<file path="config.mk">
export PLATFORM = ihp-sg13g2
export DESIGN_NAME = tone_sequencer_flat
export DESIGN_NICKNAME = d
export VERILOG_FILES = /design/src/rtl/tone_sequencer_if.sv /design/src/rtl/tone_sequencer.sv /design/src/flat_wrapper.sv
export SDC_FILE = /design/constraint.sdc
export NUM_CORES = 1
export LEC_CHECK = 0
export ABC_AREA = 0
export BUFFER_PORTS_ARGS = -buffer_cell sg13g2_buf_2
export CAP_MARGIN = 20
export CORE_MARGIN = 30
export CORE_UTILIZATION = 55
export DETAILED_ROUTE_END_ITERATION = 8
export HOLD_SLACK_MARGIN = 0.06
export PLACE_DENSITY = 0.82
export SKIP_CTS_REPAIR_TIMING = 1
export SYNTH_ARGS = -nofsm -noshare
export SYNTH_HDL_FRONTEND = slang
export SYNTH_SLANG_ARGS = --single-unit
</file>
<file path="constraint.sdc">
create_clock -name clk -period 3.6 [get_ports clk]
set_clock_uncertainty 0.2 [all_clocks]
set_input_delay 0 -clock clk [delete_from_list [all_inputs] [get_ports clk]]
set_output_delay 0 -clock clk [all_outputs]
set_load 0.005 [all_outputs]
</file>
<file path="src/rtl/tone_sequencer_if.sv">
// Control and output bundle for one melody voice feeding the audio arbiter.
// The controller drives enable/restart/selection; the sequencer drives the tone.
interface tone_sequencer_if;
  logic       enable;
  logic       restart;
  logic [1:0] melody_sel;
  logic       sound;
  logic       busy;
  logic [2:0] note_idx;

  modport master (
    output enable,
    output restart,
    output melody_sel,
    input  sound,
    input  busy,
    input  note_idx
  );

  modport slave (
    input  enable,
    input  restart,
    input  melody_sel,
    output sound,
    output busy,
    output note_idx
  );
endinterface

</file>
<file path="src/rtl/tone_sequencer.sv">
// Square-wave melody generator: steps a fixed note table, one note per
// NOTE_CYCLES clocks, each note a 50% square wave of its half-period.
module tone_sequencer #(
  parameter int unsigned NOTE_CYCLES = 1562500,
  parameter int unsigned HALF_SHIFT  = 0,
  parameter int unsigned DIV_W       = 16
) (
  input  logic            clk,
  input  logic            reset,
  tone_sequencer_if.slave sq
);

  localparam int unsigned DUR_W =
    (NOTE_CYCLES > 1) ? $clog2(NOTE_CYCLES) : 1;
  localparam logic [DUR_W-1:0] DUR_LAST = DUR_W'(NOTE_CYCLES - 1);

  typedef enum logic [1:0] {
    IDLE,
    PLAY,
    DONE
  } state_t;

  function automatic logic [15:0] note_tab(
    input logic [1:0] sel,
    input logic [2:0] idx
  );
    logic [15:0] v;
    v = '0;
    case (sel)
      2'd0: begin
        case (idx)
          3'd0:    v = 16'd14205;
          3'd1:    v = 16'd11939;
          default: v = '0;
        endcase
      end
      2'd1: begin
        case (idx)
          3'd0:    v = 16'd23900;
          3'd1:    v = 16'd18968;
          3'd2:    v = 16'd15944;
          3'd3:    v = 16'd11939;
          3'd4:    v = 16'd0;
          3'd5:    v = 16'd15944;
          3'd6:    v = 16'd11939;
          default: v = 16'd11939;
        endcase
      end
      2'd2: begin
        case (idx)
          3'd0:    v = 16'd31888;
          3'd1:    v = 16'd37879;
          3'd2:    v = 16'd47710;
          default: v = '0;
        endcase
      end
      default: v = '0;
    endcase
    return v;
  endfunction

  function automatic logic [3:0] mel_len(input logic [1:0] sel);
    logic [3:0] n;
    case (sel)
      2'd0:    n = 4'd2;
      2'd1:    n = 4'd8;
      2'd2:    n = 4'd4;
      default: n = 4'd0;
    endcase
    return n;
  endfunction

  function automatic logic [DIV_W-1:0] half_period(
    input logic [1:0] sel,
    input logic [2:0] idx
  );
    return DIV_W'(note_tab(sel, idx) >> HALF_SHIFT);
  endfunction

  // Rests park the half counter at 0; it is never consulted for them.
  function automatic logic [DIV_W-1:0] half_load(
    input logic [DIV_W-1:0] hp
  );
    return (hp == '0) ? '0 : hp - 1'b1;
  endfunction

  state_t           state_q, state_d;
  logic [1:0]       sel_q, sel_d;
  logic [2:0]       idx_q, idx_d;
  logic [DUR_W-1:0] dur_q, dur_d;
  logic [DIV_W-1:0] half_q, half_d;
  logic             sound_q, sound_d;
  logic             busy_q, busy_d;

  logic             go_idle;
  logic             go_start;
  logic             go_play;
  logic             last_note;
  logic [DIV_W-1:0] hp_cur;
  logic [DIV_W-1:0] hp_nxt;
  logic [DIV_W-1:0] hp_start;
  logic [2:0]       idx_nxt;

  assign idx_nxt   = idx_q + 3'd1;
  assign hp_cur    = half_period(sel_q, idx_q);
  assign hp_nxt    = half_period(sel_q, idx_nxt);
  assign hp_start  = half_period(sq.melody_sel, 3'd0);
  assign last_note = ({1'b0, idx_q} == (mel_len(sel_q) - 4'd1));

  assign go_idle  = !sq.enable;
  assign go_start = sq.enable && (state_q == IDLE || sq.restart);
  assign go_play  = sq.enable && !sq.restart && state_q == PLAY;

  always_comb begin
    state_d = state_q;
    sel_d   = sel_q;
    idx_d   = idx_q;
    dur_d   = dur_q;
    half_d  = half_q;
    sound_d = sound_q;
    busy_d  = busy_q;
    unique case (1'b1)
      go_idle: begin
        state_d = IDLE;
        idx_d   = '0;
        dur_d   = '0;
        half_d  = '0;
        sound_d = 1'b0;
        busy_d  = 1'b0;
      end
      go_start: begin
        sel_d   = sq.melody_sel;
        idx_d   = '0;
        dur_d   = DUR_LAST;
        half_d  = half_load(hp_start);
        sound_d = 1'b0;
        if (mel_len(sq.melody_sel) == 4'd0) begin
          state_d = DONE;
          busy_d  = 1'b0;
        end else begin
          state_d = PLAY;
          busy_d  = 1'b1;
        end
      end
      go_play: begin
        if (dur_q == '0) begin
          sound_d = 1'b0;
          if (last_note) begin
            state_d = DONE;
            busy_d  = 1'b0;
          end else begin
            idx_d  = idx_nxt;
            dur_d  = DUR_LAST;
            half_d = half_load(hp_nxt);
          end
        end else begin
          dur_d = dur_q - 1'b1;
          if (hp_cur == '0) begin
            sound_d = 1'b0;
          end else if (half_q == '0) begin
            half_d  = hp_cur - 1'b1;
            sound_d = !sound_q;
          end else begin
            half_d = half_q - 1'b1;
          end
        end
      end
      default: begin
        sound_d = 1'b0;
        busy_d  = 1'b0;
      end
    endcase
  end

  always_ff @(posedge clk or posedge reset) begin
    if (reset) begin
      state_q <= IDLE;
      sel_q   <= '0;
      idx_q   <= '0;
      dur_q   <= '0;
      half_q  <= '0;
      sound_q <= 1'b0;
      busy_q  <= 1'b0;
    end else begin
      state_q <= state_d;
      sel_q   <= sel_d;
      idx_q   <= idx_d;
      dur_q   <= dur_d;
      half_q  <= half_d;
      sound_q <= sound_d;
      busy_q  <= busy_d;
    end
  end

  assign sq.sound    = sound_q;
  assign sq.busy     = busy_q;
  assign sq.note_idx = idx_q;

endmodule

</file>
<file path="src/flat_wrapper.sv">
// flat-port wrapper written by rule: the top's interface ports become plain ports
module tone_sequencer_flat 
#(
  parameter int unsigned NOTE_CYCLES = 1562500,
  parameter int unsigned HALF_SHIFT  = 0,
  parameter int unsigned DIV_W       = 16
)
  (clk, reset, sq_enable, sq_restart, sq_melody_sel, sq_sound, sq_busy, sq_note_idx);
  tone_sequencer_if sq_i ();
  input  logic clk;
  input  logic reset;
  input wire logic [$bits(sq_i.enable)-1:0] sq_enable;
  input wire logic [$bits(sq_i.restart)-1:0] sq_restart;
  input wire logic [$bits(sq_i.melody_sel)-1:0] sq_melody_sel;
  output wire logic [$bits(sq_i.sound)-1:0] sq_sound;
  output wire logic [$bits(sq_i.busy)-1:0] sq_busy;
  output wire logic [$bits(sq_i.note_idx)-1:0] sq_note_idx;
  assign sq_i.enable = sq_enable;
  assign sq_i.restart = sq_restart;
  assign sq_i.melody_sel = sq_melody_sel;
  assign sq_sound = sq_i.sound;
  assign sq_busy = sq_i.busy;
  assign sq_note_idx = sq_i.note_idx;
  tone_sequencer #(.NOTE_CYCLES(NOTE_CYCLES), .HALF_SHIFT(HALF_SHIFT), .DIV_W(DIV_W)) u_core (.clk(clk), .reset(reset), .sq(sq_i));
endmodule
</file>
* Word-level counts from Yosys, hierarchy flattened *
Index checks and enable logic that the tools add are counted.

storage, ports and cells
  bits in read-only memories = 0
  output and inout port bits = 5
  RAM bits = 0
  flip-flop bits (word level) = 46
  bits in latches = 0
  memories kept = 0
  word-level logic and storage cells = 99

cells by class
  divide/modulo/power cells = 0
  multipliers = 0
  multiplexer cells = 37
  equal/unequal tests = 20
  reductions and logical operators = 28
  add/subtract/negate cells = 7
  bitwise gates (word level) = 0
  shifts and indexed selects = 0
  magnitude comparators = 0

operators with widths
  operator                                                                number
  16-bit one-hot mux with 3 select lines                                  5
  15-bit one-hot mux with 4 select lines                                  2
  16-bit 2-to-1 mux                                                       6
  16-bit logical NOT                                                      4
  21-bit one-hot mux with 3 select lines                                  1
  14-bit one-hot mux with 2 select lines                                  2
  16-bit by 1-bit subtractor with 16-bit output (second input constant)   3
  15-bit one-hot mux with 3 select lines                                  1
  21-bit 2-to-1 mux                                                       2
  4-bit one-hot mux with 3 select lines                                   2
  21-bit logical NOT                                                      1
  21-bit by 1-bit subtractor with 21-bit output (second input constant)   1
  15-bit by 1-bit subtractor with 16-bit output (second input constant)   1
  3-bit equality test (second input constant)                             4
  3-bit AND reduction                                                     3
  1-bit 2-to-1 mux                                                        7
  2-bit by 1-bit equality test with 1-bit output (second input constant)  3
  3-bit by 1-bit equality test with 1-bit output (second input constant)  2
  3-bit by 2-bit equality test with 1-bit output (second input constant)  2
  2-bit logical NOT                                                       3
  3-bit logical NOT                                                       2
  2-bit 2-to-1 mux                                                        3
  3-bit 2-to-1 mux                                                        2
  2-bit != test (second input constant)                                   3
  other kinds (18)                                                        27

* Longest topological paths before layout *
Gate-level depths: netlist of run 1.

  depth in word-level cells = 10
  gate-level depth with buffers = 11

* Worst setup path before layout of run 1 *
OpenSTA, ideal clock, no wires.

  path type = register to register
  start point = register u_core.dur_q[11]
  end point = register u_core.half_q[7]
  data arrival time = 1.354 ns
  setup slack = 1.922 ns
  cell stages (with the launch flop) = 11
  data required time = 3.275 ns
  buffers on the path = 3
  cell sequence = dfrbpq_1 > nor4_2 > and4_1 > buf_2 > nand2_2 > and4_1 > or3_1 > buf_4 > buf_8 > a221oi_1 > o21ai_1

on the way
  cells in the longest elaborated chain, start to end = 3

ends and longest elaborated chain
  element                                                                                  line                   text
  from (decl)                                                                              tone_sequencer.sv:90   logic [DUR_W-1:0] dur_q, dur_d;
  from (signal assigned)                                                                   tone_sequencer.sv:188  dur_q <= dur_d;
  21-bit logical NOT (*)                                                                   tone_sequencer.sv:146  if (dur_q == '0) begin
  3-bit != test (no line) or 16-bit 2-to-1 mux (tied branches)                             --
  3-bit AND reduction (no line) or 16-bit one-hot mux with 3 select lines (tied branches)  --
  to (signal assigned)                                                                     tone_sequencer.sv:189  half_q <= half_d;
  to (decl)                                                                                tone_sequencer.sv:91   logic [DIV_W-1:0] half_q, half_d;

Mark *: on every way between the ends. The rest lies on a longest branch, timed or not.
A chain may end at the register's enable or synchronous reset.

* Worst setup path after layout of run 1 *
  start point = register u_core.idx_q[0] (netlist: u_core.sq.note_idx[0])
  end point = register u_core.half_q[11]

on the way
  cells in the longest elaborated chain, start to end = 10

ends and longest elaborated chain
  element                                                                                line                                        text
  from (decl)                                                                            tone_sequencer.sv:89                        logic [2:0] idx_q, idx_d;
  from (signal assigned)                                                                 tone_sequencer.sv:187                       idx_q <= idx_d;
  3-bit by 1-bit adder with 3-bit output                                                 tone_sequencer.sv:104                       assign idx_nxt = idx_q + 3'd1;
  3-bit equality test or 3-bit by 2-bit equality test with 1-bit output (tied branches)  tone_sequencer.sv:38, tone_sequencer.sv:50
  2-bit OR reduction (no line)                                                           --
  15-bit one-hot mux with 4 select lines                                                 tone_sequencer.sv:38                        case (idx)
  16-bit one-hot mux with 3 select lines                                                 tone_sequencer.sv:29                        case (sel)
  16-bit by 1-bit subtractor with 16-bit output or 16-bit logical NOT (tied branches)    tone_sequencer.sv:84                        return (hp == '0) ? '0 : hp - 1'b1;
  16-bit 2-to-1 mux                                                                      tone_sequencer.sv:84
  16-bit 2-to-1 mux                                                                      tone_sequencer.sv:148                       if (last_note) begin
  16-bit 2-to-1 mux                                                                      tone_sequencer.sv:146
  16-bit one-hot mux with 3 select lines                                                 tone_sequencer.sv:122                       unique case (1'b1)

Several ways; a longest one is shown, not always the timed one. The select of a mux whose other input is x is not followed.

==> results by group, run 1 <==
Setup path
  • Most frequent CP cell: buf_1
  • Crit path capture type: flip-flop
  • Reg-to-reg slack, setup: 1240 ps
  • Critical Path Start Type: flip-flop
  • Reg-to-reg endpoint: u_core.half_q[11]
  • Critical Path RT: 3490 ps
  • Crit Path Max Fanout: 8
  • Worst Path Arrival: 2260 ps
  • RR Startpoint: u_core.sq.note_idx[0]
  • Cell depth of the worst flop-to-flop path: 10
  • CP Class: reg2reg
  • Slowest stage cell, crit path: nor4_2
  • Crit-path cells: buf_1 -> buf_1 -> buf_1 -> nor2_1 -> a22oi_1 -> mux2_1 -> a21oi_2 -> nor4_2 -> a221oi_1 -> a221oi_1
  • Crit-path max cell delay: 310 ps

Synth
  • Distinct cells, synth: 37
  • Gate Count Post-Synth: 534
  • Main synth FF type: dfrbpq_1
  • Post-synthesis register bit count: 46
  • Ys Warns: 1
  • Post-Syn Area: 7010 µm²
  • Mean post-synth cell area: 13.1 µm²
  • Sequential element share of the synthesized area: 32.1%
  • Syn nets: 540

Die
  • Die Area: 29900 µm²
  • Die Height: 173 µm
  • Initial Util: 57.0%
  • Area of the core: 12300 µm²
  • Tap Cells: 0
  • Die width: 173 µm
  • I/O pins: 11
  • Row count: 29

Power and ir drop
  • LEAKAGE: 353 nW
  • Comb power frac: 23.3%
  • Sw frac: 26.1%
  • Maximum VDD drop: 1.50 mV
  • Sequential Power Share: 60.5%
  • P per Cell Area: 176 nW/µm²
  • Internal power: 0.938 mW
  • Sw power: 0.331 mW
  • Clk network pwr share: 16.2%

Placed design
  • Detailed placement HPWL: 11600 µm
  • Dpl cell area: 6940 µm²
  • Placer Congestion: 0.581
  • Port-buffer cells: 10

CTS
  • H-tree levels: 3
  • Worst-path clk slew: 50 ps
  • Worst-Skew Late Latency: 230 ps
  • CTS sink cnt: 46
  • Num CTS Buffers: 9
  • Maximum root-to-sink buffer count: 2
  • CTS Root Cell: buf_4
  • CTS tree: done

STA
  • Max-slew violations: 0
  • Max-fanout violation count: 0
  • Final Hold Viols: 0
  • Worst Tran Pin Value: 430 ps
  • Final setup viols: 0
  • Slew headroom: 82.8%
  • Fmax: 0.423 GHz
  • Post-layout min period: 2360 ps
  • Hold slack: 108 ps
  • Final worst path period share: 65.6%
  • RSZ-0062 raised after global routing: false
  • Setup TNS: 0 ps

Global routing
  • First-pass GRT wire length: 24200 µm
  • Vias in the first global route: 3914
  • GRT Total Usage: 6.58%
  • Initial antenna violation count: 0
  • Largest net degree at the start of global routing: 9
  • Grt ovf: 0
  • Metal2 Usage GRT: 16.0%
  • GR Layer Usage Metal4: 0.189%
  • GRT Max-Usage Layer: Metal2
  • Global-route Metal3 utilization: 10.7%

Routing
  • Via count: 4226
  • DRC: 0
  • DRT antenna net count: 0
  • Final Routed Wirelength: 14900 µm
  • DRT iter0 DRCs: 420
  • DRT Pass-1 Iters: 5
  • Via density: 7.51
  • WL/cell: 26.4 µm

Hold path
  • Hold Crit Start: u_core.dur_q[20]
  • Hold EP: u_core.dur_q[20]
  • Min-Delay Path Class: reg2reg
  • Hold path depth: 2

Run status
  • Status: complete, no violations

Finish
  • Nets: 569
  • Inserted Diodes: 0
  • Area delta synth->final: 2.61%
  • Final instance area: 7200 µm²
  • Share of layout cells above drive strength 1: 6.22%

Flow run
  • MaxCap Viol Count: 0
-- cell usage in the layout (no fill, tap or decap), types with 11 or more instances in the layout --
cell / instances
nand2_1: 37
nor2_1: 53
nand2b_1: 17
a22oi_1: 15
a21oi_1: 51
or2_1: 14
a21o_1: 12
inv_1: 23
nor3_1: 24
buf_1: 43
a221oi_1: 11
dfrbpq_1: 46
o21ai_1: 96
-- synthesized netlist by cell type, types with 2 or more instances --
cell / number / area (µm²)
xnor2_1: 9 / 131
buf_2: 6 / 54.4
buf_1: 25 / 181
buf_16: 2 / 90.7
nand2b_1: 17 / 154
nand4_1: 7 / 76.2
a221oi_1: 11 / 160
nor2b_1: 10 / 90.7
nand3_1: 7 / 63.5
inv_1: 21 / 114
xor2_1: 2 / 29.0
buf_8: 2 / 47.2
nand3b_1: 6 / 76.2
a21oi_2: 2 / 29.0
mux2_1: 6 / 109
a21oi_1: 51 / 463
or2_1: 14 / 127
a21o_1: 12 / 152
nor2_1: 53 / 385
dfrbpq_1: 46 / 2250
and3_1: 5 / 63.5
or4_1: 3 / 43.5
nor4_2: 7 / 152
nor4_1: 8 / 87.1
a22oi_1: 15 / 163
buf_4: 7 / 102
nor3_1: 24 / 218
and2_1: 10 / 90.7
o21ai_1: 96 / 871
nand2_1: 37 / 269
nor2_2: 2 / 21.8
and4_1: 3 / 43.5
nand2_2: 2 / 21.8
or3_1: 3 / 38.1
-- registers in the layout, indices dropped and copies added, names as in the netlist --
name                flops
u_core.dur_q           21
u_core.half_q          16
u_core.sq.note_idx      3
u_core.sel_q            2
u_core.state_q          2
u_core.sq.busy          1
u_core.sq.sound         1
-- metrics by stage --
step           setup slack, ps  instances  power, mW  util (%)
2_1_floorplan             1920        534       1.00         -
3_3_place_gp              1450        545       1.05      56.4
3_5_place_dp              1340        545       1.05      56.4
4_1_cts                   1320        556       1.26      57.5
5_1_grt                   1150        563       1.32      58.5
6_report                  1240        563       1.27      58.5
-- cell families (layout without fill, tap and decap cells) --
logic type	count (synthesis)	after routing	share of synthesized area, %
compound gates	187	187	26.2
simple gates	221	221	29.4
buf+inv	63	92	8.41
xor+xnor	11	11	2.28
mux	6	6	1.55
flops	46	46	32.1
-- per-layer routing --
layer   part of all wire (%)  vias to the layer above  routed length (µm)
Metal1                     -                     1984                   -
Metal2                    45                     1953                6670
Metal3                    46                      278                6890
Metal4                   8.3                       11                1240
Metal5                  0.44                        -                  65
-- worst max-delay path by stage --
| stage | from | end | slack (ps) | cells after the start |
|---|---|---|---|---|
| global placement | u_core.sq.note_idx[0] | u_core.half_q[11] | 1450 | 10 |
| CTS | u_core.sq.note_idx[0] | u_core.half_q[11] | 1320 | 10 |
| finish | u_core.sq.note_idx[0] | u_core.half_q[11] | 1240 | 10 |
| detailed placement | u_core.sq.note_idx[0] | u_core.half_q[11] | 1340 | 10 |
| floorplan | u_core.dur_q[11] | u_core.half_q[7] | 1920 | 10 |
| global route | u_core.sq.note_idx[0] | u_core.half_q[11] | 1150 | 10 |
-- power by group through the flow --
stage | logic (mW) | registers [mW] | clock network, mW
6_report | 0.295 | 0.768 | 0.206
3_5_place_dp | 0.278 | 0.775 | 0
2_1_floorplan | 0.234 | 0.766 | 0
4_1_cts | 0.279 | 0.767 | 0.210
5_1_grt | 0.319 | 0.771 | 0.229
3_3_place_gp | 0.272 | 0.773 | 0
-- worst max-delay path: cells and delay by family, from the launching register on --
kind | cells | cell delay [ps]
buffers and inverters | 3 | 550
muxes | 1 | 170
DFF | 1 | 240
and+or+nand+nor | 2 | 480
AOI/OAI and AO/OA | 4 | 580
-- final cells by class --
type	instances	area, µm²
Fill cell	677	5110
Multi-Input combinational cell	425	4170
Sequential cell	46	2250
Timing Repair Buffer	60	517
Clock buffer	9	131
Inverter	21	114
Clock inverter	2	10.9
No activity file was read; power rests on OpenSTA's default activity.
==> inputs of run 2 (changes only) <==
--- a/config.mk
+++ b/config.mk
@@ -5,14 +5,14 @@
 export SDC_FILE = /design/constraint.sdc
 export NUM_CORES = 1
 export LEC_CHECK = 0
-export ABC_AREA = 0
+export ABC_AREA = 1
 export BUFFER_PORTS_ARGS = -buffer_cell sg13g2_buf_2
 export CAP_MARGIN = 20
 export CORE_MARGIN = 30
 export CORE_UTILIZATION = 55
 export DETAILED_ROUTE_END_ITERATION = 8
 export HOLD_SLACK_MARGIN = 0.06
-export PLACE_DENSITY = 0.82
+export PLACE_DENSITY = 0.85
 export SKIP_CTS_REPAIR_TIMING = 1
 export SYNTH_ARGS = -nofsm -noshare
 export SYNTH_HDL_FRONTEND = slang
==> constraint.sdc (replaced) <==
create_clock -name clk -period 2 [get_ports clk]
set_clock_uncertainty 0.2 [all_clocks]
set_input_delay 0 -clock clk [delete_from_list [all_inputs] [get_ports clk]]
set_output_delay 0 -clock clk [all_outputs]
set_load 0.005 [all_outputs]
==> results by group, run 2 <==
Die
  • Die Height: 167 µm
  • Die width: 167 µm
  • Area of the core: 11300 µm²
  • I/O pins: 11
  • Die Area: 28000 µm²
  • Row count: 28
  • Tap Cells: 0
  • Initial Util: 55.9%

Finish
  • Fin cells: 727
  • Commonest cells after routing, fill and taps aside: buf_1, nand2_1, inv_1
  • Reg area: 2260 µm²
  • Fin util: 72.0%
  • Register bank with the most flops: u_core.dur_q
  • Commonest non-fill, non-tap cell in the layout: buf_1
  • Inserted Diodes: 0
  • Fill cell count: 550
  • Final instance area: 8150 µm²
  • Area of the multi-input gates: 3530 µm²
  • Area delta synth->final: 28.8%
  • Nets: 728
  • Max FFs per register: 21
  • Share of layout cells above drive strength 1: 13.1%

STA
  • Setup TNS: -17540 ps
  • Max-slew violations: 0
  • Final setup viols: 44
  • RSZ-0062 raised after global routing: true
  • Post-layout min period: 2450 ps
  • Hold slack: 92.0 ps
  • Worst Tran Pin Value: 237 ps
  • Max-fanout violation count: 0
  • Slew headroom: 90.6%
  • Final Hold Viols: 0
  • Fmax: 0.408 GHz
  • Post-route setup slack: -452 ps
  • Final worst path period share: 123%

Routing
  • DRT antenna net count: 0
  • WL/cell: 21.4 µm
  • DRT Pass-1 Iters: 5
  • Via density: 6.11
  • WL Metal3: 5870 µm
  • Via count: 4444
  • DRT iter0 DRCs: 491
  • DRC: 0
  • WL Metal4: 1800 µm
  • Final Routed Wirelength: 15600 µm
  • Metal2 WL: 7870 µm

CTS
  • CTS Root Cell: buf_4
  • CTS sink cnt: 46
  • CTS tree: done
  • H-tree levels: 3
  • Num CTS Buffers: 9
  • Worst-Skew Late Latency: 230 ps
  • Worst-path clk slew: 50 ps
  • Maximum root-to-sink buffer count: 2

Run status
  • Status: finished, violations left
  • Failing checks: negative setup slack

Setup path
  • Critical path's top delay family: simple AND/OR/NAND/NOR gates
  • CP bufs+invs: 2
  • Slowest stage cell, crit path: nor4_2
  • CP Class: reg2reg
  • Crit path capture type: flip-flop
  • Critical Path RT: 1890 ps
  • Critical Path Start Type: flip-flop
  • Crit-path cells: nor3_2 -> nand2_2 -> nor2_2 -> nand2_2 -> nor2_2 -> nand3_1 -> nor4_2 -> nand2_2 -> nor2_2 -> nand3_1 -> nor2_2 -> nand2_2 -> nor2_2 -> nand2_2 -> nand2_2 -> nand2_2 -> buf_4 -> buf_2 -> o21ai_1
  • Most frequent CP cell: nand2_2
  • Crit Path Max Fanout: 8
  • Worst Path Arrival: 2340 ps
  • Crit-path max cell delay: 210 ps

Synth
  • Post-synthesis register bit count: 46
  • Post-synth top cells: nand2_1, inv_1, nor2_1
  • Mean post-synth cell area: 12.3 µm²
  • Gate Count Post-Synth: 516
  • Sequential element share of the synthesized area: 35.6%
  • Post-Syn Area: 6330 µm²
  • Top cell type's share of synthesized area: 35.6%
  • Main synth FF type: dfrbpq_1
  • Ys Warns: 1
  • Yosys top cell by area: dfrbpq_1
  • Synth area leaders: dfrbpq_1, nand2_1, o21ai_1
  • Syn nets: 522
  • Most common cell in the netlist: nand2_1
  • Distinct cells, synth: 31

Placed design
  • Placed cells: 692
  • Detailed placement HPWL: 11900 µm
  • Port-buffer cells: 10
  • Dpl cell area: 7620 µm²
  • Placer Congestion: 0.508

Power and ir drop
  • Sw frac: 27.1%
  • Internal power: 1.85 mW
  • Clk network pwr share: 16.4%
  • P per Cell Area: 311 nW/µm²
  • Sw power: 0.687 mW
  • Sequential Power Share: 54.7%
  • Maximum VDD drop: 4.15 mV
  • Comb power frac: 28.9%
  • LEAKAGE: 249 nW

Global routing
  • Vias in the first global route: 3953
  • GRT Total Usage: 6.99%
  • Largest net degree at the start of global routing: 9
  • Initial antenna violation count: 0
  • Grt ovf: 0
  • First-pass GRT wire length: 23400 µm

Flow run
  • MaxCap Viol Count: 0

Hold path
  • Min-Delay Path Class: reg2reg
## run 2: changes by cell type after synthesis, sizes merged, moves of 12 or more
cell	before	now
nor2	55	75
or2	14	0
o21ai	96	51
inv	21	69
nor3	25	13
nand3	7	37
buf	42	17
nor4	15	2
nand2	39	101
## run 2: cell type report
type                            instances  share of cell area, %
Sequential cell                        46                   27.7
Clock inverter                          2                  0.134
Clock buffer                           14                   2.05
Inverter                               69                   4.85
Timing Repair Buffer                  212                   21.9
Multi-Input combinational cell        384                   43.3
## run 2: worst paths after layout
check	startpoint	end	slack, ps	cells past startpoint
setup reg to reg	u_core.dur_q[1]	u_core.dur_q[19]	-450	19
hold reg to reg	u_core.sq.busy	u_core.sq.busy	90	2
max in group asynchronous	reset	u_core.sel_q[1]	810	5
hold / removal	u_core.sq.busy	u_core.sq.busy	90	2
min in group asynchronous	reset	u_core.half_q[10]	260	3
setup / recovery	u_core.dur_q[1]	u_core.dur_q[19]	-450	19
## run 2: cells by family after synthesis
logic type | after synthesis | share of synthesized area (%)
compound gates | 111 | 16.7
xor+xnor | 13 | 2.98
mux | 3 | 0.860
flops | 46 | 35.6
simple gates | 257 | 33.9
buf+inv | 86 | 9.89
## run 2: per-layer routing
metal   up-vias  part of all wire, %  global-route usage (%)
Metal3      329                   38                    9.91
Metal5        -                 0.25                       0
Metal4       11                   12                   0.475
Metal2     1976                   51                    18.6
Metal1     2128                    -                       -
## run 2: power by group through the flow
stage               clock network, mW  logic, mW  registers [mW]
finish                          0.416      0.733            1.39
global route                    0.456      0.799            1.39
CTS                             0.423      0.663            1.38
detailed placement                  0      0.657            1.40
global placement                    0      0.631            1.39
floorplan                           0      0.391            1.40
## run 2: worst register-to-register path, stage by stage (launching register included)
cell and delay, ps:
dfrbpq_2 190, nor3_2 120, nand2_2 80, nor2_2 80
nand2_2 60, nor2_2 70, nand3_1 140, nor4_2 210
nand2_2 90, nor2_2 70, nand3_1 110, nor2_2 100
nand2_2 100, nor2_2 110, nand2_2 100, nand2_2 60
nand2_2 90, buf_4 120, buf_2 100, o21ai_1 120
## run 2: per-stage QoR
step	setup slack, ps	power, mW
finish	-452	2.53
global route	-588	2.64
CTS	-347	2.47
detailed placement	-329	2.06
floorplan	-498	1.79
global placement	-179	2.03
==> inputs of run 3 (changes only) <==
--- a/config.mk
+++ b/config.mk
@@ -10,6 +10,7 @@
 export CAP_MARGIN = 20
 export CORE_MARGIN = 30
 export CORE_UTILIZATION = 55
+export CTS_BUF_LIST = sg13g2_buf_2
 export DETAILED_ROUTE_END_ITERATION = 8
 export HOLD_SLACK_MARGIN = 0.06
 export PLACE_DENSITY = 0.85
==> results by group, run 3 (synthesis gave the netlist of run 2 again) <==
Hold path
  • Min-Delay Path Class: reg2reg

Die
  • Die width: 167 µm
  • Area of the core: 11300 µm²
  • Tap Cells: 0
  • I/O pins: 11
  • Die Area: 28000 µm²
  • Die Height: 167 µm
  • Row count: 28
  • Initial Util: 55.9%

CTS
  • H-tree levels: 3
  • Worst-path clk slew: 80 ps
  • CTS sink cnt: 46
  • Worst-Skew Late Latency: 270 ps
  • CTS tree: done
  • CTS Root Cell: buf_2
  • Num CTS Buffers: 9
  • Maximum root-to-sink buffer count: 2

Power and ir drop
  • Sw power: 0.686 mW
  • LEAKAGE: 251 nW
  • Clk network pwr share: 14.7%
  • Maximum VDD drop: 4.93 mV
  • Comb power frac: 29.5%
  • Sequential Power Share: 55.8%
  • P per Cell Area: 304 nW/µm²
  • Power consumption: 2.47 mW
  • Internal power: 1.78 mW
  • Sw frac: 27.8%

Finish
  • Final instance area: 8120 µm²
  • Register bank with the most flops: u_core.dur_q
  • Max FFs per register: 21
  • Nets: 727
  • Inserted Diodes: 0
  • Fin cells: 726
  • Area delta synth->final: 28.2%
  • Commonest cells after routing, fill and taps aside: buf_1, nand2_1, inv_1
  • Share of layout cells above drive strength 1: 13.4%
  • Commonest non-fill, non-tap cell in the layout: buf_1

STA
  • Final setup viols: 44
  • Final Hold Viols: 0
  • Slew headroom: 90.4%
  • Post-route setup slack: -465 ps
  • Hold slack: 99.2 ps
  • Max-slew violations: 0
  • RSZ-0062 raised after global routing: true
  • Worst Tran Pin Value: 241 ps
  • Max-fanout violation count: 0
  • Final worst path period share: 123%
  • Post-layout min period: 2470 ps
  • Fmax: 0.406 GHz

Placed design
  • Post-place setup slack: -329 ps
  • Dpl cell area: 7620 µm²
  • Detailed placement HPWL: 11900 µm
  • Placer Congestion: 0.508
  • Port-buffer cells: 10
  • Placed cells: 692

Setup path
  • Worst Path Arrival: 2430 ps
  • Slowest stage cell, crit path: dfrbpq_2
  • Critical path's top delay family: simple AND/OR/NAND/NOR gates
  • Critical Path Start Type: flip-flop
  • Crit-path cells: nor3_2 -> nand2_2 -> nor2_2 -> nand2_2 -> nor2_2 -> nand3_1 -> nor4_2 -> nand2_2 -> nor2_2 -> nand3_1 -> nor2_2 -> nand2_2 -> nor2_2 -> nand2_2 -> nand2_2 -> nand2_2 -> nand2_2 -> inv_8 -> buf_8 -> nor2_1 -> a21oi_1
  • CP Class: reg2reg
  • Crit Path Max Fanout: 8
  • CP bufs+invs: 2
  • Crit path capture type: flip-flop
  • Critical Path RT: 1960 ps
  • Crit-path max cell delay: 210 ps
  • Most frequent CP cell: nand2_2

Routing
  • DRC: 0
  • DRT Pass-1 Iters: 5
  • DRT iter0 DRCs: 399
  • Final Routed Wirelength: 15500 µm
  • Via density: 6.03
  • Via count: 4376
  • WL/cell: 21.3 µm
  • DRT antenna net count: 0

Global routing
  • Initial antenna violation count: 0
  • Grt ovf: 0
  • First-pass GRT wire length: 23300 µm
  • Largest net degree at the start of global routing: 9
  • Vias in the first global route: 3942
  • GRT Total Usage: 6.99%

Run status
  • Status: finished, violations left
  • Failing checks: negative setup slack

Flow run
  • MaxCap Viol Count: 0
## run 3: cell count changes in the layout (fill, tap and decap cells not counted), moves of 2 or more
cell / previous run / this run
buf_1: 178 / 173
buf_2: 20 / 33
buf_4: 14 / 5
nor2_1: 55 / 57
nor2_2: 20 / 18
## run 3: worst paths after layout
| kind | startpoint | end | slack (ps) | cells past startpoint |
|---|---|---|---|---|
| worst min register to register | u_core.sq.busy | u_core.sq.busy | 100 | 2 |
| worst max register to register | u_core.dur_q[1] | u_core.half_q[13] | -470 | 21 |
| worst min-delay path | u_core.sq.busy | u_core.sq.busy | 100 | 2 |
| worst max-delay path | u_core.dur_q[1] | u_core.half_q[13] | -470 | 21 |
| min in group asynchronous | reset | u_core.half_q[10] | 240 | 3 |
| max in group asynchronous | reset | u_core.sel_q[1] | 850 | 5 |
## run 3: power by group through the flow
stage | logic [mW] | registers [mW] | clock network (mW)
floorplan | 0.391 | 1.40 | 0
finish | 0.728 | 1.38 | 0.361
CTS | 0.664 | 1.37 | 0.359
global route | 0.795 | 1.38 | 0.397
detailed placement | 0.657 | 1.40 | 0
global placement | 0.631 | 1.39 | 0
## run 3: metal layers
metal / vias up / routed length [µm] / GRT usage (%)
Metal1: 2121 / - / -
Metal2: 1941 / 7780 / 18.6
Metal3: 303 / 5820 / 9.87
Metal4: 11 / 1790 / 0.490
Metal5: - / 65 / 0
## run 3: layout make-up
type	instances	area, µm²
clock buffers	14	127
clock inverters	2	10.9
fillers	553	3210
inverters	69	396
multi-input cells	384	3520
flip-flops and latches	46	2260
repair buffers	211	1800
## run 3: metrics by stage
step           setup TNS, ps  utilization, %
5_1_grt               -23750            71.7
3_3_place_gp           -5090            67.3
2_1_floorplan         -16740               -
4_1_cts               -12960            68.5
3_5_place_dp          -11560            67.3
6_report              -17240            71.7
## run 3: tightest hold or removal path: cells and delay by family (launching register included)
kind,cells,cell delay [ps]
flip-flops,1,200
AND/OR/NAND/NOR,2,80
